This design was run with modified .lib files in place of the original ASAP7 PDK's. Gate delays, capacitances and power were changed (see the excerpt below), so these are not the results of the original ASAP7. The PDK's .lef, .gds and wire RC files are unchanged.

<file path="config.mk">
export PLATFORM = asap7
export DESIGN_NAME = cpu_memwb_unit
export DESIGN_NICKNAME = d
export VERILOG_FILES = /design/src/rtl/cpu_pkg.sv /design/src/rtl/memwb_bus_if.sv /design/src/rtl/cpu_memwb_unit.sv
export SDC_FILE = /design/constraint.sdc
export NUM_CORES = 1
export LEC_CHECK = 0
export ABC_AREA = 1
export BC_NLDM_LIB_FILES = /design/modified/asap7sc7p5t_AO_RVT_FF_nldm_211120.lib /design/modified/asap7sc7p5t_INVBUF_RVT_FF_nldm_220122.lib /design/modified/asap7sc7p5t_OA_RVT_FF_nldm_211120.lib /design/modified/asap7sc7p5t_SIMPLE_RVT_FF_nldm_211120.lib /design/modified/asap7sc7p5t_SEQ_RVT_FF_nldm_220123.lib
export BUFFER_PORTS_ARGS = -buffer_cell BUFx2_ASAP7_75t_R
export CORE_AREA = 3 3 17.9 18.1
export CORNER = BC
export CTS_BUF_LIST = BUFx8_ASAP7_75t_R BUFx16f_ASAP7_75t_R
export DETAILED_ROUTE_END_ITERATION = 16
export DIE_AREA = 0 0 20.9 21.1
export HOLD_SLACK_MARGIN = 15.0
export MAX_ROUTING_LAYER = M5
export SYNTH_ARGS = -nofsm -noshare
export SYNTH_HDL_FRONTEND = slang
export SYNTH_SLANG_ARGS = --single-unit
</file>
<file path="constraint.sdc">
# times in ps, capacitances in fF
create_clock -name clk -period 650 [get_ports clk]
set_clock_uncertainty 5 [all_clocks]
set_input_delay 65 -clock clk [delete_from_list [all_inputs] [get_ports clk]]
set_output_delay 65 -clock clk [all_outputs]
set_load 5 [all_outputs]
</file>
<file path="src/rtl/cpu_pkg.sv">
// Shared types for the CPU memory/writeback stage: FSM states, op classes and
// the captured-op record passed from execute into mem/wb.
package cpu_pkg;

   // Op record fields are sized for the widest supported datapath.
   localparam int OP_DATA_W = 32;
   localparam int OP_REG_AW = 8;

   typedef enum logic [1:0] {IDLE, MEM_WAIT, BUS_WAIT, WB} memwb_state_e;
   typedef enum logic [1:0] {OP_ALU, OP_LOAD, OP_STORE, OP_BUS} op_class_e;

   typedef struct packed {
      logic [OP_DATA_W-1:0] addr;
      logic [OP_DATA_W-1:0] data;
      logic [OP_REG_AW-1:0] dest;
      logic                 alutoreg;
      logic                 memtoreg;
      logic                 bustoreg;
      op_class_e            cls;
   } memwb_op_t;

   // Bus traffic outranks loads, loads outrank stores, everything else is ALU.
   function automatic op_class_e classifyOp(input logic bustoreg, input logic buswrite,
                                            input logic memread, input logic memtoreg,
                                            input logic memwrite);
      op_class_e cls;
      cls = OP_ALU;
      if (bustoreg || buswrite)
         cls = OP_BUS;
      else if (memread || memtoreg)
         cls = OP_LOAD;
      else if (memwrite)
         cls = OP_STORE;
      return cls;
   endfunction

endpackage

</file>
<file path="src/rtl/memwb_bus_if.sv">
// Accelerator-bus requester: holds req/addr/data stable until ack or timeout
// and keeps the sticky timeout error flag.
module memwb_bus_if
   import cpu_pkg::*;
#(
   parameter int DATA_W      = 16,
   parameter int BUS_TIMEOUT = 64
) (
   input  logic              clk,
   input  logic              rst,
   input  logic              i_start,
   input  logic              i_we,
   input  logic [DATA_W-1:0] i_addr,
   input  logic [DATA_W-1:0] i_wdata,
   input  logic              i_ack,
   input  logic [DATA_W-1:0] i_rdata,
   output logic              o_req,
   output logic              o_we,
   output logic [DATA_W-1:0] o_addr,
   output logic [DATA_W-1:0] o_wdata,
   output logic              o_done,
   output logic [DATA_W-1:0] o_rdata,
   output logic              o_err
);

   localparam int CW = $clog2(BUS_TIMEOUT);

   logic [CW-1:0] r_cnt;
   logic          w_expire;

   // An ack in the expiry cycle still counts as a normal completion.
   assign w_expire = (r_cnt == CW'(BUS_TIMEOUT - 1));
   assign o_done   = o_req && (i_ack || w_expire);
   assign o_rdata  = (o_req && i_ack) ? i_rdata : '0;

   always_ff @(posedge clk) begin
      if (rst) begin
         o_req   <= 1'b0;
         o_we    <= 1'b0;
         o_addr  <= '0;
         o_wdata <= '0;
         r_cnt   <= '0;
         o_err   <= 1'b0;
      end else if (o_req) begin
         if (o_done) begin
            o_req   <= 1'b0;
            o_we    <= 1'b0;
            o_addr  <= '0;
            o_wdata <= '0;
            r_cnt   <= '0;
            if (!i_ack)
               o_err <= 1'b1;
         end else begin
            r_cnt <= r_cnt + 1'b1;
         end
      end else if (i_start) begin
         o_req   <= 1'b1;
         o_we    <= i_we;
         o_addr  <= i_addr;
         o_wdata <= i_wdata;
         r_cnt   <= '0;
      end
   end

endmodule

</file>
<file path="src/rtl/cpu_memwb_unit.sv">
// CPU mem/wb stage: accepts one op per handshake, runs BRAM or accelerator-bus
// access, and issues a single registered writeback pulse.
module cpu_memwb_unit
   import cpu_pkg::*;
#(
   parameter int DATA_W      = 16,
   parameter int REG_AW      = 4,
   parameter int DMEM_LAT    = 1,
   parameter int BUS_TIMEOUT = 64
) (
   input  logic              clk,
   input  logic              rst,
   input  logic              ex_valid,
   output logic              ex_ready,
   input  logic [DATA_W-1:0] ex_alu_out,
   input  logic [DATA_W-1:0] ex_data2,
   input  logic [REG_AW-1:0] ex_dest,
   input  logic              ex_alutoreg,
   input  logic              ex_memtoreg,
   input  logic              ex_bustoreg,
   input  logic              ex_memread,
   input  logic              ex_memwrite,
   input  logic              ex_buswrite,
   output logic              dmem_ren,
   output logic              dmem_wren,
   output logic [DATA_W-1:0] dmem_addr,
   output logic [DATA_W-1:0] dmem_data_to,
   input  logic [DATA_W-1:0] dmem_data_from,
   output logic              bus_req,
   output logic              bus_we,
   output logic [DATA_W-1:0] bus_addr,
   output logic [DATA_W-1:0] bus_data_out,
   input  logic [DATA_W-1:0] bus_data_in,
   input  logic              bus_ack,
   output logic              wb_en,
   output logic [REG_AW-1:0] wb_dest,
   output logic [DATA_W-1:0] wb_data,
   output logic              bus_err
);

   memwb_state_e      r_state;
   memwb_op_t         r_op;
   memwb_op_t         w_op;
   logic [2:0]        r_latCnt;
   logic              w_accept;
   logic              w_busStart;
   logic              w_busDone;
   logic [DATA_W-1:0] w_busRdata;
   logic              w_unused;

   always_comb begin
      w_op          = '0;
      w_op.addr     = OP_DATA_W'(ex_alu_out);
      w_op.data     = OP_DATA_W'(ex_data2);
      w_op.dest     = OP_REG_AW'(ex_dest);
      w_op.alutoreg = ex_alutoreg;
      w_op.memtoreg = ex_memtoreg;
      w_op.bustoreg = ex_bustoreg;
      w_op.cls      = classifyOp(ex_bustoreg, ex_buswrite, ex_memread, ex_memtoreg, ex_memwrite);
   end

   assign w_accept   = ex_valid && ex_ready;
   assign w_busStart = w_accept && (w_op.cls == OP_BUS);
   assign w_unused   = ^r_op;

   memwb_bus_if #(
      .DATA_W      (DATA_W),
      .BUS_TIMEOUT (BUS_TIMEOUT)
   ) u_busIf (
      .clk     (clk),
      .rst     (rst),
      .i_start (w_busStart),
      .i_we    (ex_buswrite),
      .i_addr  (ex_alu_out),
      .i_wdata (ex_data2),
      .i_ack   (bus_ack),
      .i_rdata (bus_data_in),
      .o_req   (bus_req),
      .o_we    (bus_we),
      .o_addr  (bus_addr),
      .o_wdata (bus_data_out),
      .o_done  (w_busDone),
      .o_rdata (w_busRdata),
      .o_err   (bus_err)
   );

   // Pulse-style outputs fall back to zero every cycle unless re-armed below.
   always_ff @(posedge clk) begin
      if (rst) begin
         r_state      <= IDLE;
         r_op         <= '0;
         r_latCnt     <= '0;
         ex_ready     <= 1'b1;
         dmem_ren     <= 1'b0;
         dmem_wren    <= 1'b0;
         dmem_addr    <= '0;
         dmem_data_to <= '0;
         wb_en        <= 1'b0;
         wb_dest      <= '0;
         wb_data      <= '0;
      end else begin
         dmem_ren     <= 1'b0;
         dmem_wren    <= 1'b0;
         dmem_addr    <= '0;
         dmem_data_to <= '0;
         wb_en        <= 1'b0;
         wb_dest      <= '0;
         wb_data      <= '0;
         case (r_state)
            IDLE, WB: begin
               r_state <= IDLE;
               if (w_accept) begin
                  r_op <= w_op;
                  case (w_op.cls)
                     OP_ALU: begin
                        if (ex_alutoreg) begin
                           wb_en   <= 1'b1;
                           wb_dest <= ex_dest;
                           wb_data <= ex_alu_out;
                        end
                     end
                     OP_STORE: begin
                        dmem_wren    <= 1'b1;
                        dmem_addr    <= ex_alu_out;
                        dmem_data_to <= ex_data2;
                     end
                     OP_LOAD: begin
                        dmem_ren  <= 1'b1;
                        dmem_addr <= ex_alu_out;
                        r_latCnt  <= '0;
                        ex_ready  <= 1'b0;
                        r_state   <= MEM_WAIT;
                     end
                     OP_BUS: begin
                        ex_ready <= 1'b0;
                        r_state  <= BUS_WAIT;
                     end
                     default: r_state <= IDLE;
                  endcase
               end
            end
            MEM_WAIT: begin
               if (r_latCnt == 3'(DMEM_LAT - 1)) begin
                  wb_en    <= 1'b1;
                  wb_dest  <= r_op.dest[REG_AW-1:0];
                  wb_data  <= dmem_data_from;
                  ex_ready <= 1'b1;
                  r_state  <= WB;
               end else begin
                  r_latCnt <= r_latCnt + 3'd1;
               end
            end
            BUS_WAIT: begin
               if (w_busDone) begin
                  ex_ready <= 1'b1;
                  if (r_op.bustoreg) begin
                     wb_en   <= 1'b1;
                     wb_dest <= r_op.dest[REG_AW-1:0];
                     wb_data <= w_busRdata;
                     r_state <= WB;
                  end else begin
                     r_state <= IDLE;
                  end
               end
            end
            default: r_state <= IDLE;
         endcase
      end
   end

endmodule

</file>
<file path="asap7_excerpts/config.mk">
# Some lines of asap7/config.mk
# The design's config.mk overrides what is set with ?=.
export DONT_USE_CELLS          = *x1p*_ASAP7* *xp*_ASAP7*
export DONT_USE_CELLS          += SDF* ICG*
export IO_PLACER_H             ?= M4
export IO_PLACER_V             ?= M5
export MIN_ROUTING_LAYER       ?= M2
export MIN_CLK_ROUTING_LAYER   ?= M4
export MAX_ROUTING_LAYER       ?= M7
</file>
<file path="asap7_excerpts/tech.lef">
# Some lines of asap7/lef/asap7_tech_1x_201209.lef
LAYER M2
  TYPE ROUTING ;
  DIRECTION HORIZONTAL ;
  WIDTH 0.018 ;
  PITCH 0.045 0.036 ;
END M2
LAYER M3
  TYPE ROUTING ;
  DIRECTION VERTICAL ;
  PITCH 0.036 ;
  WIDTH 0.018 ;
END M3
LAYER M4
  TYPE ROUTING ;
  DIRECTION HORIZONTAL ;
  PITCH 0.048 ;
  WIDTH 0.024 ;
END M4
LAYER M5
  TYPE ROUTING ;
  DIRECTION VERTICAL ;
  PITCH 0.048 ;
  WIDTH 0.024 ;
END M5
LAYER M6
  TYPE ROUTING ;
  DIRECTION HORIZONTAL ;
  PITCH 0.064 ;
  WIDTH 0.032 ;
END M6
LAYER M7
  TYPE ROUTING ;
  DIRECTION VERTICAL ;
  PITCH 0.064 ;
  WIDTH 0.032 ;
  TYPE ROUTING ;
  DIRECTION VERTICAL ;
END M7
# Some lines of asap7/lef/asap7sc7p5t_28_R_1x_220121a.lef
SITE asap7sc7p5t
  CLASS CORE ;
  SIZE 0.054 BY 0.270 ;
END asap7sc7p5t
</file>
<file path="asap7_excerpts/setRC.tcl">
# Some lines of asap7/setRC.tcl
# Resistance in kohm and capacitance in fF, per um of wire. Final timing uses extracted values instead.
set_layer_rc -layer M2 -resistance 4.62311E-02 -capacitance 1.84542E-01
set_layer_rc -layer M3 -resistance 3.63251E-02 -capacitance 1.53955E-01
set_layer_rc -layer M4 -resistance 2.03083E-02 -capacitance 1.89434E-01
set_layer_rc -layer M5 -resistance 1.93005E-02 -capacitance 1.71593E-01
set_layer_rc -layer M6 -resistance 1.18619E-02 -capacitance 1.76146E-01
set_layer_rc -layer M7 -resistance 1.25311E-02 -capacitance 1.47030E-01
set_wire_rc -signal -resistance 3.23151E-02 -capacitance 1.73323E-01
set_wire_rc -clock -resistance 5.13971E-02 -capacitance 1.44549E-01
</file>
<file path="asap7_excerpts/modified/cells.lib">
/* modified .lib: these are not the original PDK's values */
/* An excerpt, not the whole library; the values are the modified ones that the flow read. Cells:
   for some kinds of gate, the type with the most instances after synthesis of run 1. It also covers
   part of the worst setup path after synthesis of run 1. Some of that path's arcs have their delay
   table, with only the index points near the path's slews and loads. The other tables are samples,
   cut to their first index points. Units and nominal conditions, the same in each file, are given
   once. Other cells, attributes and tables are omitted. */
/* /design/modified/asap7sc7p5t_AO_RVT_FF_nldm_211120.lib (modified) */
library (asap7sc7p5t_AO_RVT_FF_nldm_211120) {
  delay_model : table_lookup;
  capacitive_load_unit (1,ff);
  leakage_power_unit : "1pW";
  time_unit : "1ps";
  voltage_unit : "1V";
  nom_voltage : 0.77;
  lu_table_template (delay_template_7x7_x1) {
    variable_1 : input_net_transition;
    variable_2 : total_output_net_capacitance;
  }
  power_lut_template (power_template_7x7_x1) {
    variable_1 : input_transition_time;
    variable_2 : total_output_net_capacitance;
  }
  cell (AOI21x1_ASAP7_75t_R) {
    area : 0.11664;
    leakage_power () {
      value : 97.759;
    }
    pin (Y) {
      direction : output;
      function : "(!A1 * !B) + (!A2 * !B)";
      timing () {
        related_pin : "A2";
        timing_sense : negative_unate;
        timing_type : combinational;
        cell_fall (delay_template_7x7_x1) {
          index_1 ("20, 40, 80");
          index_2 ("0.36, 0.72, 1.44");
          values ( \
            "9.60787, 10.8992, 13.2619", \
            "11.6254, 13.2364, 16.2112", \
            "14.0262, 16.0784, 19.9133" \
          );
        }
      }
      internal_power () {
        related_pin : "B";
        when : "(!A1 * !A2)";
        rise_power (power_template_7x7_x1) {
          index_1 ("5, 10, 20");
          index_2 ("0.36, 0.72");
          values ( \
            "0.279328, 0.283441", \
            "0.274627, 0.276909", \
            "0.278278, 0.279094" \
          );
        }
      }
    }
    pin (A1) {
      direction : input;
      capacitance : 1.53734;
    }
    pin (A2) {
      direction : input;
      capacitance : 1.35131;
    }
    pin (B) {
      direction : input;
      capacitance : 1.53961;
    }
  }
}
/* /design/modified/asap7sc7p5t_INVBUF_RVT_FF_nldm_220122.lib (modified) */
library (asap7sc7p5t_INVBUF_RVT_FF_nldm_211120) {
  lu_table_template (delay_template_7x7_x1) {
    variable_1 : input_net_transition;
    variable_2 : total_output_net_capacitance;
  }
  power_lut_template (power_template_7x7_x1) {
    variable_1 : input_transition_time;
    variable_2 : total_output_net_capacitance;
  }
  cell (BUFx12f_ASAP7_75t_R) {
    area : 0.26244;
    pin (Y) {
      direction : output;
      function : "A";
      timing () {
        related_pin : "A";
        timing_sense : positive_unate;
        timing_type : combinational;
        cell_fall (delay_template_7x7_x1) {
          index_1 ("40, 80, 160");
          index_2 ("23.04, 46.08");
          values ( \
            "27.4346, 32.9837", \
            "34.1749, 39.8909", \
            "43.6804, 49.6071" \
          );
        }
      }
    }
    pin (A) {
      direction : input;
      capacitance : 2.57573;
    }
  }
  cell (BUFx2_ASAP7_75t_R) {
    area : 0.0729;
    leakage_power () {
      value : 122.64;
    }
    pin (Y) {
      direction : output;
      function : "A";
    }
    pin (A) {
      direction : input;
      capacitance : 0.571272;
    }
  }
  cell (INVx1_ASAP7_75t_R) {
    area : 0.04374;
    leakage_power () {
      value : 47.9458;
    }
    pin (Y) {
      direction : output;
      function : "!A";
      internal_power () {
        related_pin : "A";
        rise_power (power_template_7x7_x1) {
          index_1 ("5, 10");
          index_2 ("0.72, 1.44, 2.88");
          values ( \
            "0.126452, 0.130234, 0.133337", \
            "0.121752, 0.124028, 0.126332" \
          );
        }
      }
    }
    pin (A) {
      direction : input;
      capacitance : 0.670042;
    }
  }
  cell (INVx3_ASAP7_75t_R) {
    area : 0.0729;
    pin (Y) {
      direction : output;
      function : "!A";
      timing () {
        related_pin : "A";
        timing_sense : negative_unate;
        timing_type : combinational;
        cell_rise (delay_template_7x7_x1) {
          index_1 ("40, 80");
          index_2 ("5.76, 11.52, 23.04");
          values ( \
            "28.7821, 40.7291, 59.0487", \
            "38.7158, 54.3441, 78.8269" \
          );
        }
      }
    }
    pin (A) {
      direction : input;
      capacitance : 1.92026;
    }
  }
}
/* /design/modified/asap7sc7p5t_OA_RVT_FF_nldm_211120.lib (modified) */
library (asap7sc7p5t_OA_RVT_FF_nldm_211120) {
  lu_table_template (delay_template_7x7_x1) {
    variable_1 : input_net_transition;
    variable_2 : total_output_net_capacitance;
  }
  cell (OAI21x1_ASAP7_75t_R) {
    area : 0.11664;
    leakage_power () {
      value : 218.863;
    }
    pin (Y) {
      direction : output;
      function : "(!A1 * !A2) + (!B)";
      timing () {
        related_pin : "A1";
        timing_sense : negative_unate;
        timing_type : combinational;
        cell_rise (delay_template_7x7_x1) {
          index_1 ("5, 10, 20");
          index_2 ("5.76, 11.52");
          values ( \
            "28.4192, 48.5601", \
            "30.4296, 50.7358", \
            "34.9608, 55.0402" \
          );
        }
      }
    }
    pin (A1) {
      direction : input;
      capacitance : 1.18964;
    }
    pin (A2) {
      direction : input;
      capacitance : 1.03576;
    }
    pin (B) {
      direction : input;
      capacitance : 1.32373;
    }
  }
}
/* /design/modified/asap7sc7p5t_SIMPLE_RVT_FF_nldm_211120.lib (modified) */
library (asap7sc7p5t_SIMPLE_RVT_FF_nldm_250407) {
  lu_table_template (delay_template_7x7) {
    variable_1 : input_net_transition;
    variable_2 : total_output_net_capacitance;
  }
  cell (AND2x2_ASAP7_75t_R) {
    area : 0.08748;
    cell_leakage_power : 227.56;
    leakage_power () {
      value : 227.56;
    }
    pin (Y) {
      direction : output;
      function : "(A * B)";
      timing () {
        related_pin : "A";
        timing_sense : positive_unate;
        timing_type : combinational;
        cell_rise (delay_template_7x7) {
          index_1 ("5, 10");
          index_2 ("1.44, 2.88");
          values ( \
            "27.2672, 31.9362", \
            "29.0872, 33.7517" \
          );
        }
      }
    }
    pin (A) {
      direction : input;
      capacitance : 0.735185;
    }
    pin (B) {
      direction : input;
      capacitance : 0.750114;
    }
  }
  cell (NAND2x1_ASAP7_75t_R) {
    area : 0.08748;
    cell_leakage_power : 93.4692;
    leakage_power () {
      value : 93.4692;
    }
    pin (Y) {
      direction : output;
      function : "(!A) + (!B)";
      timing () {
        related_pin : "A";
        timing_sense : negative_unate;
        timing_type : combinational;
        cell_fall (delay_template_7x7) {
          index_1 ("20, 40, 80");
          index_2 ("1.44, 2.88, 5.76");
          values ( \
            "10.1254, 13.7236, 20.1542", \
            "12.0748, 16.4112, 23.752", \
            "14.0623, 19.8067, 28.8587" \
          );
        }
      }
    }
    pin (A) {
      direction : input;
      capacitance : 1.25162;
    }
    pin (B) {
      direction : input;
      capacitance : 1.25344;
    }
  }
  cell (NOR2x1_ASAP7_75t_R) {
    area : 0.08748;
    cell_leakage_power : 88.5347;
    leakage_power () {
      value : 88.5347;
    }
    pin (Y) {
      direction : output;
      function : "(!A * !B)";
    }
    pin (A) {
      direction : input;
      capacitance : 1.38359;
    }
    pin (B) {
      direction : input;
      capacitance : 1.40232;
    }
  }
  cell (NOR2x2_ASAP7_75t_R) {
    area : 0.1458;
    pin (Y) {
      direction : output;
      function : "(!A * !B)";
      timing () {
        related_pin : "A";
        timing_sense : negative_unate;
        timing_type : combinational;
        cell_fall (delay_template_7x7) {
          index_1 ("40, 80, 160");
          index_2 ("11.52, 23.04, 46.08");
          values ( \
            "39.8875, 58.1432, 93.8917", \
            "52.0843, 74.4772, 111.172", \
            "68.4337, 97.8106, 143.486" \
          );
        }
      }
    }
    pin (A) {
      direction : input;
      capacitance : 2.67755;
    }
    pin (B) {
      direction : input;
      capacitance : 2.82776;
    }
  }
  cell (OR4x1_ASAP7_75t_R) {
    area : 0.10206;
    cell_leakage_power : 129.068;
    leakage_power () {
      value : 129.068;
    }
    pin (Y) {
      direction : output;
      function : "(A) + (B) + (C) + (D)";
      timing () {
        related_pin : "A";
        timing_sense : positive_unate;
        timing_type : combinational;
        cell_rise (delay_template_7x7) {
          index_1 ("5, 10, 20");
          index_2 ("0.72, 1.44, 2.88");
          values ( \
            "12.385, 14.9422, 19.7379", \
            "14.1546, 16.7148, 21.5246", \
            "16.5939, 19.2052, 24.056" \
          );
        }
      }
    }
    pin (A) {
      direction : input;
      capacitance : 0.630653;
    }
    pin (B) {
      direction : input;
      capacitance : 0.589099;
    }
    pin (C) {
      direction : input;
      capacitance : 0.587841;
    }
    pin (D) {
      direction : input;
      capacitance : 0.605225;
    }
  }
  cell (XNOR2x2_ASAP7_75t_R) {
    area : 0.16038;
    cell_leakage_power : 205.305;
    leakage_power () {
      value : 205.305;
    }
    pin (Y) {
      direction : output;
      function : "(A * B) + (!A * !B)";
      timing () {
        related_pin : "A";
        timing_sense : non_unate;
        timing_type : combinational;
        cell_rise (delay_template_7x7) {
          index_1 ("5, 10");
          index_2 ("1.44, 2.88");
          values ( \
            "40.0191, 44.3952", \
            "42.2491, 46.6356" \
          );
        }
      }
    }
    pin (A) {
      direction : input;
      capacitance : 1.2554;
    }
    pin (B) {
      direction : input;
      capacitance : 1.17663;
    }
  }
}
/* /design/modified/asap7sc7p5t_SEQ_RVT_FF_nldm_220123.lib (modified) */
library (asap7sc7p5t_SEQ_RVT_FF_nldm_220123) {
  lu_table_template (delay_template_7x7) {
    variable_1 : input_net_transition;
    variable_2 : total_output_net_capacitance;
  }
  power_lut_template (passive_power_template_7x1) {
    variable_1 : input_transition_time;
  }
  cell (DFFHQNx1_ASAP7_75t_R) {
    area : 0.2916;
    leakage_power () {
      value : 230.568;
    }
    pin (QN) {
      direction : output;
      function : "IQN";
      timing () {
        related_pin : "CLK";
        timing_sense : non_unate;
        timing_type : rising_edge;
        cell_fall (delay_template_7x7) {
          index_1 ("5, 10");
          index_2 ("2.88, 5.76");
          values ( \
            "66.9205, 81.1851", \
            "69.383, 83.6459" \
          );
        }
      }
    }
    pin (CLK) {
      direction : input;
      capacitance : 0.52201;
      internal_power () {
        when : "(!D * !QN)";
        fall_power (passive_power_template_7x1) {
          index_1 ("5, 10, 20");
          values ( \
            "0.525555, 0.521313, 0.517537" \
          );
        }
      }
    }
    pin (D) {
      direction : input;
      capacitance : 0.62135;
    }
    ff (IQN,IQNN) {
      clocked_on : "CLK";
      next_state : "!D";
    }
  }
}
</file>
(results with the modified .lib)
Cells and area after synthesis of run 1, for the excerpt's cell types
- instances and area (cell type ; number ; total area (µm²)):
    INVx1 ; 179 ; 7.829
    DFFHQNx1 ; 107 ; 31.201
    AOI21x1 ; 80 ; 9.331
    NAND2x1 ; 63 ; 5.511
    BUFx2 ; 24 ; 1.750
    OAI21x1 ; 22 ; 2.566
    OR4x1 ; 18 ; 1.837
    AND2x2 ; 16 ; 1.400
    NOR2x1 ; 16 ; 1.400
    BUFx12f ; 3 ; 0.787
    NOR2x2 ; 2 ; 0.292
    XNOR2x2 ; 1 ; 0.160
    INVx3 ; 1 ; 0.073
    other types (15) ; 94 ; 12.320
    total ; 626 ; 76.458

Cell delays on the worst setup path before layout of run 1
OpenSTA, ideal clock, no wires.
- kind: register -> register
- clock arrival at the launching flip-flop: 0.0 ps
- arc by arc (cell type ; arc ; edges ; slew at the input (ps) ; fanout ; load capacitance (fF) ; arc delay (ps)):
    DFFHQNx1 ; CLK->QN ; rise->fall ; 0.0 ; 3 ; 4.52 ; 72.6
    INVx3 ; A->Y ; fall->rise ; 52.2 ; 5 ; 10.93 ; 43.5
    NAND2x1 ; A->Y ; rise->fall ; 55.0 ; 2 ; 1.85 ; 14.2
    OAI21x1 ; A1->Y ; fall->rise ; 18.2 ; 4 ; 6.65 ; 37.3
    NOR2x2 ; A->Y ; rise->fall ; 62.1 ; 7 ; 12.73 ; 48.8
    BUFx12f ; A->Y ; fall->fall ; 61.5 ; 10 ; 25.77 ; 31.7
    NAND2x2 ; B->Y ; fall->rise ; 18.8 ; 1 ; 1.35 ; 10.3
    AOI21x1 ; A2->Y ; rise->fall ; 21.5 ; 1 ; 0.62 ; 10.7
- arrival: 269.1 ps
- data required time: 624.1 ps
- setup slack: 355.0 ps

(results with the modified .lib)
==> reports/summary.txt, run 1 <==
final setup fails -> 0
Clock transition at path regs -> 18 ps
post-synth cell types -> 28
Fmax -> 2.298 GHz
routability cong. -> 0.5815
Tmin final -> 435.3 ps
Synth-to-Final Area Change -> 20.61%
worst hold path class -> input pin to flip-flop
Leakage -> 0.08514 uW
count leader, synth -> INVx1
Post-synth top flop -> DFFHQNx1
Nets -> 857
Simple-Gate Fraction of Synth Area -> 25.71%
die area -> 441.0 um^2
GRT Overall Usage -> 6.957%
CTS tree -> built
Core Box Area -> 220.5 um^2
Util after Layout -> 41.82%
max_slew headroom -> 36.07%
Max H-tree Level -> 3
fillcell total -> 1,136
vias in the first global route -> 4,777
Mapped Cells -> 626
Hold-fix buffers, CTS -> 0
first-pass GRT wire length -> 2.900 mm
detailed placement HPWL -> 1.619 mm
Post-Route WL -> 1.962 mm
Synth Warn # -> 1
Die H -> 21.10 um
DR vias/cell -> 5.676
unrepaired setup endpoints after global routing -> false
nature of the critical path endpoint -> flip-flop
DRT iter0 DRCs -> 66
Compound-Gate Fraction of Synth Area -> 18.36%
Ports -> 169
I/O Buffers -> 168
share of layout cells above drive strength 1 -> 33.97%
top cell type's share of synthesized area -> 40.81%
crit path DAT -> 454 ps
crit path kind -> flip-flop to flip-flop
cts repair resizes -> 0
status -> finished clean
worst skew pair latency -> 46 ps
# rows -> 55
DP Worst Slack -> 215.8 ps
top cells by count, synth -> 179 x INVx1, 107 x DFFHQNx1, 80 x AOI21x1, 63 x NAND2x1, 32 x NAND2x2
Routed Antenna Nets -> 0
post-synthesis adder-cell area fraction -> 0%
Yosys reg bits -> 107
Max Root-Sink Buffers -> 2
final worst slack -> 214.7 ps
DRT Pass-1 Iters -> 4
Ant. Diodes -> 0
Tcrit/Tclk final -> 66.96%
dominant cells by area after synthesis -> DFFHQNx1 41%, AOI21x1 12%, INVx1 10%
pwr dens -> 5888 nW/um^2
setup tns final -> 0 ps
die width -> 20.90 um
Num CTS Buffers -> 9
via count -> 5,069
R2R cell count -> 7
CTS root buf -> BUFx8
part of the Yosys area used for sequential elements -> 40.81%
synthesized area per cell -> 0.1221 um^2
main combinational cell family by area after synthesis -> simple AND/OR/NAND/NOR gates
XOR/XNOR Fraction of Synth Area -> 0.4195%
WL/cell -> 2.197 um
hold path cells -> 2
Startpoint Class -> flip-flop
MaxCap Viol Count -> 0
Remaining Overflow, GRT -> 0
clock sinks -> 107
Yosys top cell by area -> DFFHQNx1
crit path max fanout -> 20
syn nets -> 704
Peak VDD IR -> 1.357 mV
combined area of all synthesized cells -> 76.46 um^2
Initial Util -> 34.67%
final slew viol count -> 0
DR DRC count -> 0
Worst Tran Pin Value -> 204.6 ps
Hold Violations, Final -> 0
setup repair bufs after CTS -> 0
Synth async-reset ratio -> 0%
Worst Path Required -> 669 ps
largest net degree at the start of global routing -> 36
==> final cells by class <==
| class | count | area [um^2] | share of cell area [%] |
|---|---|---|---|
| repair buffers | 174 | 12.85 | 13.93 |
| flip-flops and latches | 107 | 31.20 | 33.83 |
| clock buffers | 12 | 2.391 | 2.593 |
| clock inverters | 3 | 0.2916 | 0.3162 |
| multi-input cells | 303 | 34.07 | 36.95 |
| inverters | 184 | 8.209 | 8.901 |
| well taps | 110 | 3.208 | 3.478 |
==> power by group <==
part / total [uW] / switching, uW / internal [uW]
logic: 182 / 142 / 40.3
clock network: 152 / 90.3 / 62.1
registers: 208 / 9.20 / 199
total: 543 / 242 / 301
==> cell usage in the layout (no fill, tap or decap), drive strengths merged <==
master	count
AOI211	1
AOI21	80
XNOR2	1
NOR2	18
OA21	15
OAI21	22
BUF	186
AO21	5
NAND3	24
DFFHQN	107
OR2	4
INV	187
AND4	1
NOR3	1
OR4	18
AND3	1
AND2	16
XOR2	1
NAND2	95
==> through the flow <==
stage,total power (uW),area (um^2),hold WS (ps),std cells
3_3_place_gp,398.9,89.54,57.06,878
3_5_place_dp,399.3,89.54,56.96,878
6_report,543.0,92.22,28.71,893
5_1_grt,563.2,92.22,26.48,893
4_1_cts,548.0,92.22,26.76,893
2_1_floorplan,368.6,76.46,54.85,626
==> logic make-up (layout without fill, tap and decap cells) <==
family / count (synthesis) / in the layout
xor gates and xnor gates: 2 / 2
DFF: 107 / 107
buffers and inverters: 216 / 373
AOI/OAI and AO/OA: 123 / 123
and+or+nand+nor: 178 / 178
==> worst paths after layout <==
path	from	to	slack [ps]
max	u_busIf.o_req	u_busIf.o_wdata[15]	215
min	ex_dest[3]	r_op[8]	29
max reg2reg	u_busIf.o_req	u_busIf.o_wdata[15]	215
min reg2reg	u_busIf.r_cnt[5]	u_busIf.r_cnt[5]	58
==> per-layer routing <==
layer	vias up	global-route usage [%]	wire, um
M4	126	2.233	170
M1	2158	-	-
M2	2542	11.10	759
M7	-	-	0
M5	0	3.637	201
M3	243	9.474	830
M6	0	-	0
==> flip-flops by register name, summed over array words and instances, names as in the netlist <==
| name | count |
|---|---|
| dmem_data_to | 16 |
| dmem_wren | 1 |
| u_busIf.r_cnt | 6 |
| u_busIf.o_we | 1 |
| wb_data | 16 |
| dmem_addr | 16 |
| wb_en | 1 |
| u_busIf.o_req | 1 |
| wb_dest | 4 |
| u_busIf.o_err | 1 |
| r_state | 2 |
| dmem_ren | 1 |
| ex_ready | 1 |
| u_busIf.o_addr | 16 |
| r_op | 5 |
| u_busIf.o_wdata | 16 |
| r_latCnt | 3 |
==> critical path: stages (launching register included) <==
cell	delay (ps)
DFFHQNx1	82
INVx3	32
NAND2x1	68
OAI21x1	62
NOR2x2	76
BUFx3	54
NAND2x2	11
AOI21x1	13
Note: power is estimated with default switching activity, not from simulation.
==> inputs of run 2 (changes only) <==
- ABC_AREA: 1 -> 0
- CORE_AREA: 3 3 17.9 18.1 -> 3 3 16.4 16.6
- DIE_AREA: 0 0 20.9 21.1 -> 0 0 19.4 19.6
- clock period: 650 -> 380 ps (I/O delays scaled with it)
(results with the modified .lib)
==> run 2 against run 1 <==
Net effect: fmax is 28% higher; die area is 14% lower; combinational power is 9.9% lower; register-to-register slack lost 180 ps; total power is 35% higher; count of clock-buffer cells in the layout shrank 1; first-iteration DRC count grew 24%; utilization rose by 4.6 points; largest cell class is now flip-flops and latches; via count down 8.1%; sequential share of layout area rose by 4.3 points.
==> reports/summary.txt, run 2 <==
status -> finished clean
XOR/XNOR Fraction of Synth Area -> 0.2850%
part of the Yosys area used for sequential elements -> 50.83%
routability cong. -> 0.5772
Core Box Area -> 176.5 um^2
synthesized area per cell -> 0.1361 um^2
Post-Route WL -> 1.787 mm
Startpoint Class -> flip-flop
commonest non-fill, non-tap cell in the layout -> BUFx2
Yosys top cell by area -> DFFHQNx1
Die H -> 19.60 um
Simple-Gate Fraction of Synth Area -> 18.72%
most frequent cells in the layout -> 226 x BUFx2, 110 x INVx1, 107 x DFFHQNx1, 33 x AO22x1, 32 x AND2x2
Tcrit/Tclk final -> 89.83%
worst hold margin -> 16.76 ps
count leader, synth -> INVx1
setup tns final -> 0 ps
main combinational cell family by area after synthesis -> simple AND/OR/NAND/NOR gates
die width -> 19.40 um
unrepaired setup endpoints after global routing -> false
top cell type's share of synthesized area -> 50.83%
first-pass GRT wire length -> 2.622 mm
Clock transition at path regs -> 18 ps
crit path DAT -> 366 ps
r2r setup slk -> 39 ps
Synth Warn # -> 1
setup repair bufs after CTS -> 0
Yosys reg bits -> 107
Synth-to-Final Area Change -> 33.30%
share of layout cells above drive strength 1 -> 47.58%
nature of the critical path endpoint -> flip-flop
hold path cells -> 2
CTS root buf -> BUFx8
Initial Util -> 34.78%
DRT Pass-1 Iters -> 4
Reg-to-Reg End -> wb_data[3]
post-synth cell types -> 34
I/O Buffers -> 168
CTS tree -> built
via count -> 4,659
WHS Endpoint -> u_busIf.r_cnt[1]
clock sinks -> 107
top cells by count, synth -> 108 x INVx1, 107 x DFFHQNx1, 33 x AO22x1, 32 x AND2x2, 28 x AO21x1
Num CTS Buffers -> 9
Hold-fix buffers, CTS -> 57
Max H-tree Level -> 3
die area -> 380.2 um^2
Ports -> 169
R2R cell count -> 7
Peak VDD IR -> 2.139 mV
Leakage -> 0.08353 uW
final setup fails -> 0
WL/cell -> 2.294 um
Compound-Gate Fraction of Synth Area -> 18.72%
combined area of all synthesized cells -> 61.38 um^2
dominant cells by area after synthesis -> DFFHQNx1 51%, INVx1 7.7%, AO22x1 7.1%
Worst R2R Start -> r_state[1]
Routed Antenna Nets -> 0
crit path kind -> flip-flop to flip-flop
DR vias/cell -> 5.981
worst skew pair latency -> 46 ps
fin area -> 81.82 um^2
DR DRC count -> 0
Ant. Diodes -> 0
detailed placement HPWL -> 1.430 mm
Mapped Cells -> 451
# rows -> 49
Post-synth top flop -> DFFHQNx1
Worst Path Required -> 404 ps
dpl cell area -> 75.32 um^2
Tmin final -> 341.3 ps
HP Start -> rst
Remaining Overflow, GRT -> 0
syn nets -> 529
DRT iter0 DRCs -> 82
MaxCap Viol Count -> 0
post-synthesis adder-cell area fraction -> 0%
Worst Tran Pin Value -> 85.70 ps
vias in the first global route -> 4,537
Max Root-Sink Buffers -> 2
Fmax -> 2.930 GHz
max_slew headroom -> 73.22%
crit path max fanout -> 9
Synth async-reset ratio -> 0%
Nets -> 754
GRT Overall Usage -> 7.193%
worst hold path class -> input pin to flip-flop
largest net degree at the start of global routing -> 35
Hold Violations, Final -> 0
final slew viol count -> 0
cts repair resizes -> 0
pwr dens -> 8983 nW/um^2
run 2: through the flow:
| stage | util, % | instances | worst slack (ps) | total power [uW] |
|---|---|---|---|---|
| after floorplan | - | 451 | 76.04 | 465.2 |
| after global placement | 42.68 | 705 | 45.89 | 506.5 |
| after detailed placement | 42.68 | 705 | 43.86 | 507.9 |
| after CTS | 46.33 | 778 | 43.79 | 741.1 |
| after global routing | 46.37 | 779 | 31.63 | 758.7 |
| final | 46.37 | 779 | 38.66 | 735.0 |
run 2: cell families (layout without fill, tap and decap cells):
group,count (synthesis),count (layout)
flip-flops,107,107
AND/OR/NAND/NOR,110,110
AO/OA/AOI/OAI,100,100
buffers and inverters,133,363
XOR/XNOR,1,1
run 2: worst max path at each step:
stage                           from                   to  slack [ps]  depth (start not counted)
after CTS                 r_state[1]      dmem_data_to[5]          44                          5
after global placement    r_state[1]         dmem_addr[3]          46                          5
after floorplan             ex_ready  u_busIf.o_wdata[10]          76                          7
after global routing      r_state[1]      dmem_data_to[3]          32                          5
final                     r_state[1]           wb_data[3]          39                          7
after detailed placement  r_state[1]           wb_data[7]          44                          7
run 2: final cells by class:
cell class,instances,area (um^2)
Clock inverter,5,0.3499
Fill cell,913,94.64
Tap cell,98,2.858
Multi-Input combinational cell,211,23.15
Sequential cell,107,31.20
Inverter,110,4.841
Timing Repair Buffer,237,17.50
Clock buffer,11,1.925
run 2: power by group:
group	leakage (uW)	internal [uW]	total, uW	switching, uW
clock network	0.00270	85.0	230	145
registers	0.0268	331	341	10.6
logic	0.0540	56.1	164	108
total	0.0835	472	735	263
run 2: layer usage:
| metal | routed length [um] | part of all wire, % | vias to the layer above | global-route usage (%) |
|---|---|---|---|---|
| M7 | 0 | 0 | - | - |
| M6 | 0 | 0 | 0 | - |
| M5 | 150 | 8.4 | 0 | 2.788 |
| M4 | 152 | 8.5 | 99 | 2.475 |
| M3 | 768 | 43 | 281 | 10.29 |
| M2 | 715 | 40 | 2381 | 11.55 |
| M1 | - | - | 1898 | - |
run 2: worst max-delay path: stages, from the launching register on:
cell	delay (ps)
DFFHQNx1	76
BUFx3	27
INVx1	31
AND5x2	78
BUFx3	29
AO32x1	29
AO21x1	18
AND2x2	29
==> inputs of run 3 (changes only) <==
- REMOVE_ABC_BUFFERS: not set -> 1
(results with the modified .lib)
==> run 3 against run 2 <==
Net effect: worst setup slack worse by 21 ps; final cell count is 0.64% lower; fmax is 5.7% lower; die area stayed put; largest power group unchanged; non-clock buffer count is 3 lower; utilization is 0.12 points lower; clock power hardly changed; total power is 0.20% higher; critical path depth is 2 lower; first-iteration DRC count is 23% lower.
==> reports/summary.txt, run 3 (synthesized netlist as in run 2, its figures left out) <==
status -> finished clean
Clock transition at path regs -> 17 ps
Tcrit/Tclk final -> 95.25%
fillcell total -> 917
worst skew pair latency -> 44 ps
first-pass GRT wire length -> 2.613 mm
pwr dens -> 9024 nW/um^2
Post-Route WL -> 1.741 mm
CTS tree -> built
commonest non-fill, non-tap cell in the layout -> BUFx2
DR vias/cell -> 5.916
via count -> 4,579
detailed placement HPWL -> 1.389 mm
share of layout cells above drive strength 1 -> 47.34%
Ant. Diodes -> 0
die area -> 380.2 um^2
WL/cell -> 2.249 um
crit path DAT -> 384 ps
Worst Path Required -> 402 ps
MaxCap Viol Count -> 0
Num CTS Buffers -> 9
cts repair resizes -> 0
Initial Util -> 34.78%
Die H -> 19.60 um
routability cong. -> 0.5620
final setup fails -> 0
final slew viol count -> 0
die width -> 19.40 um
max_slew headroom -> 71.95%
GRT Overall Usage -> 7.126%
Worst R2R Start -> r_state[1]
Nets -> 751
clock sinks -> 107
Synth-to-Final Area Change -> 32.95%
# rows -> 49
crit path max fanout -> 16
setup repair bufs after CTS -> 0
Worst Tran Pin Value -> 89.77 ps
Max Root-Sink Buffers -> 2
Util after Layout -> 46.24%
multi-input logic area -> 23.15 um^2
HP Start -> ex_alu_out[11]
Max H-tree Level -> 3
vias in the first global route -> 4,532
DRT iter0 DRCs -> 63
unrepaired setup endpoints after global routing -> false
Reg area -> 31.20 um^2
most frequent cells in the layout -> 224 x BUFx2, 109 x INVx1, 107 x DFFHQNx1, 33 x AO22x1, 32 x AND2x2
Core Box Area -> 176.5 um^2
Startpoint Class -> flip-flop
Ports -> 169
largest net degree at the start of global routing -> 35
DR DRC count -> 0
placed cell count -> 704
I/O Buffers -> 168
Leakage -> 0.08320 uW
DRT Pass-1 Iters -> 4
CTS root buf -> BUFx8
Remaining Overflow, GRT -> 0
Hold Violations, Final -> 0
fin cells -> 774
setup tns final -> 0 ps
Routed Antenna Nets -> 0
nature of the critical path endpoint -> flip-flop
worst hold path class -> input pin to flip-flop
Peak VDD IR -> 2.134 mV
Crit. Startpoint -> r_state[1]
crit path kind -> flip-flop to flip-flop
Fmax -> 2.763 GHz
Tmin final -> 361.9 ps
Pwr Total -> 736.4 uW
run 3: stage by stage:
step	hold slack [ps]	area, um^2	worst slack, ps
CTS	15.02	81.60	20.47
global route	15.30	81.60	9.187
finish	15.60	81.60	18.06
floorplan	23.64	59.19	-8.628
detailed placement	51.18	75.17	21.99
global placement	50.41	75.17	26.32
run 3: critical path, stage by stage, from the launching register on:
cell	delay, ps
DFFHQNx1	91
XOR2x1	58
OR3x2	43
NOR2x2	17
AND3x4	69
AND2x2	48
run 3: area by class of cell:
class / instances / area share (%)
inverter: 110 / 5.932
sequential: 107 / 38.23
multi-input combinational: 211 / 28.37
timing repair buffer: 234 / 21.08
clock inverter: 2 / 0.1251
tap: 98 / 3.502
clock buffer: 12 / 2.751
run 3: where the power goes:
group	switching (uW)	internal, uW	leakage (uW)	total (uW)
combinational	105	55.2	0.0535	160
clock	138	95.4	0.00289	233
sequential	11.9	331	0.0268	343
run 3: layer usage:
metal | GRT usage [%] | wire length, um | up-vias
M4 | 2.585 | 149 | 97
M5 | 2.372 | 125 | 0
M1 | - | - | 1890
M7 | - | 0 | -
M6 | - | 0 | 0
M2 | 11.72 | 724 | 2338
M3 | 10.14 | 743 | 254
run 3: what timing repair did:
item                                   in CTS  in global routing
endpoints found under the hold margin      75                  0
hold buffers                               56                  0
setup endpoints to repair                   0                  0
run 3: final timing paths:
check	to	slack (ps)	depth (start not counted)
max	dmem_addr[3]	18	5
min	u_busIf.o_addr[11]	16	3
max reg2reg	dmem_addr[3]	18	5
min reg2reg	u_busIf.o_err	56	1
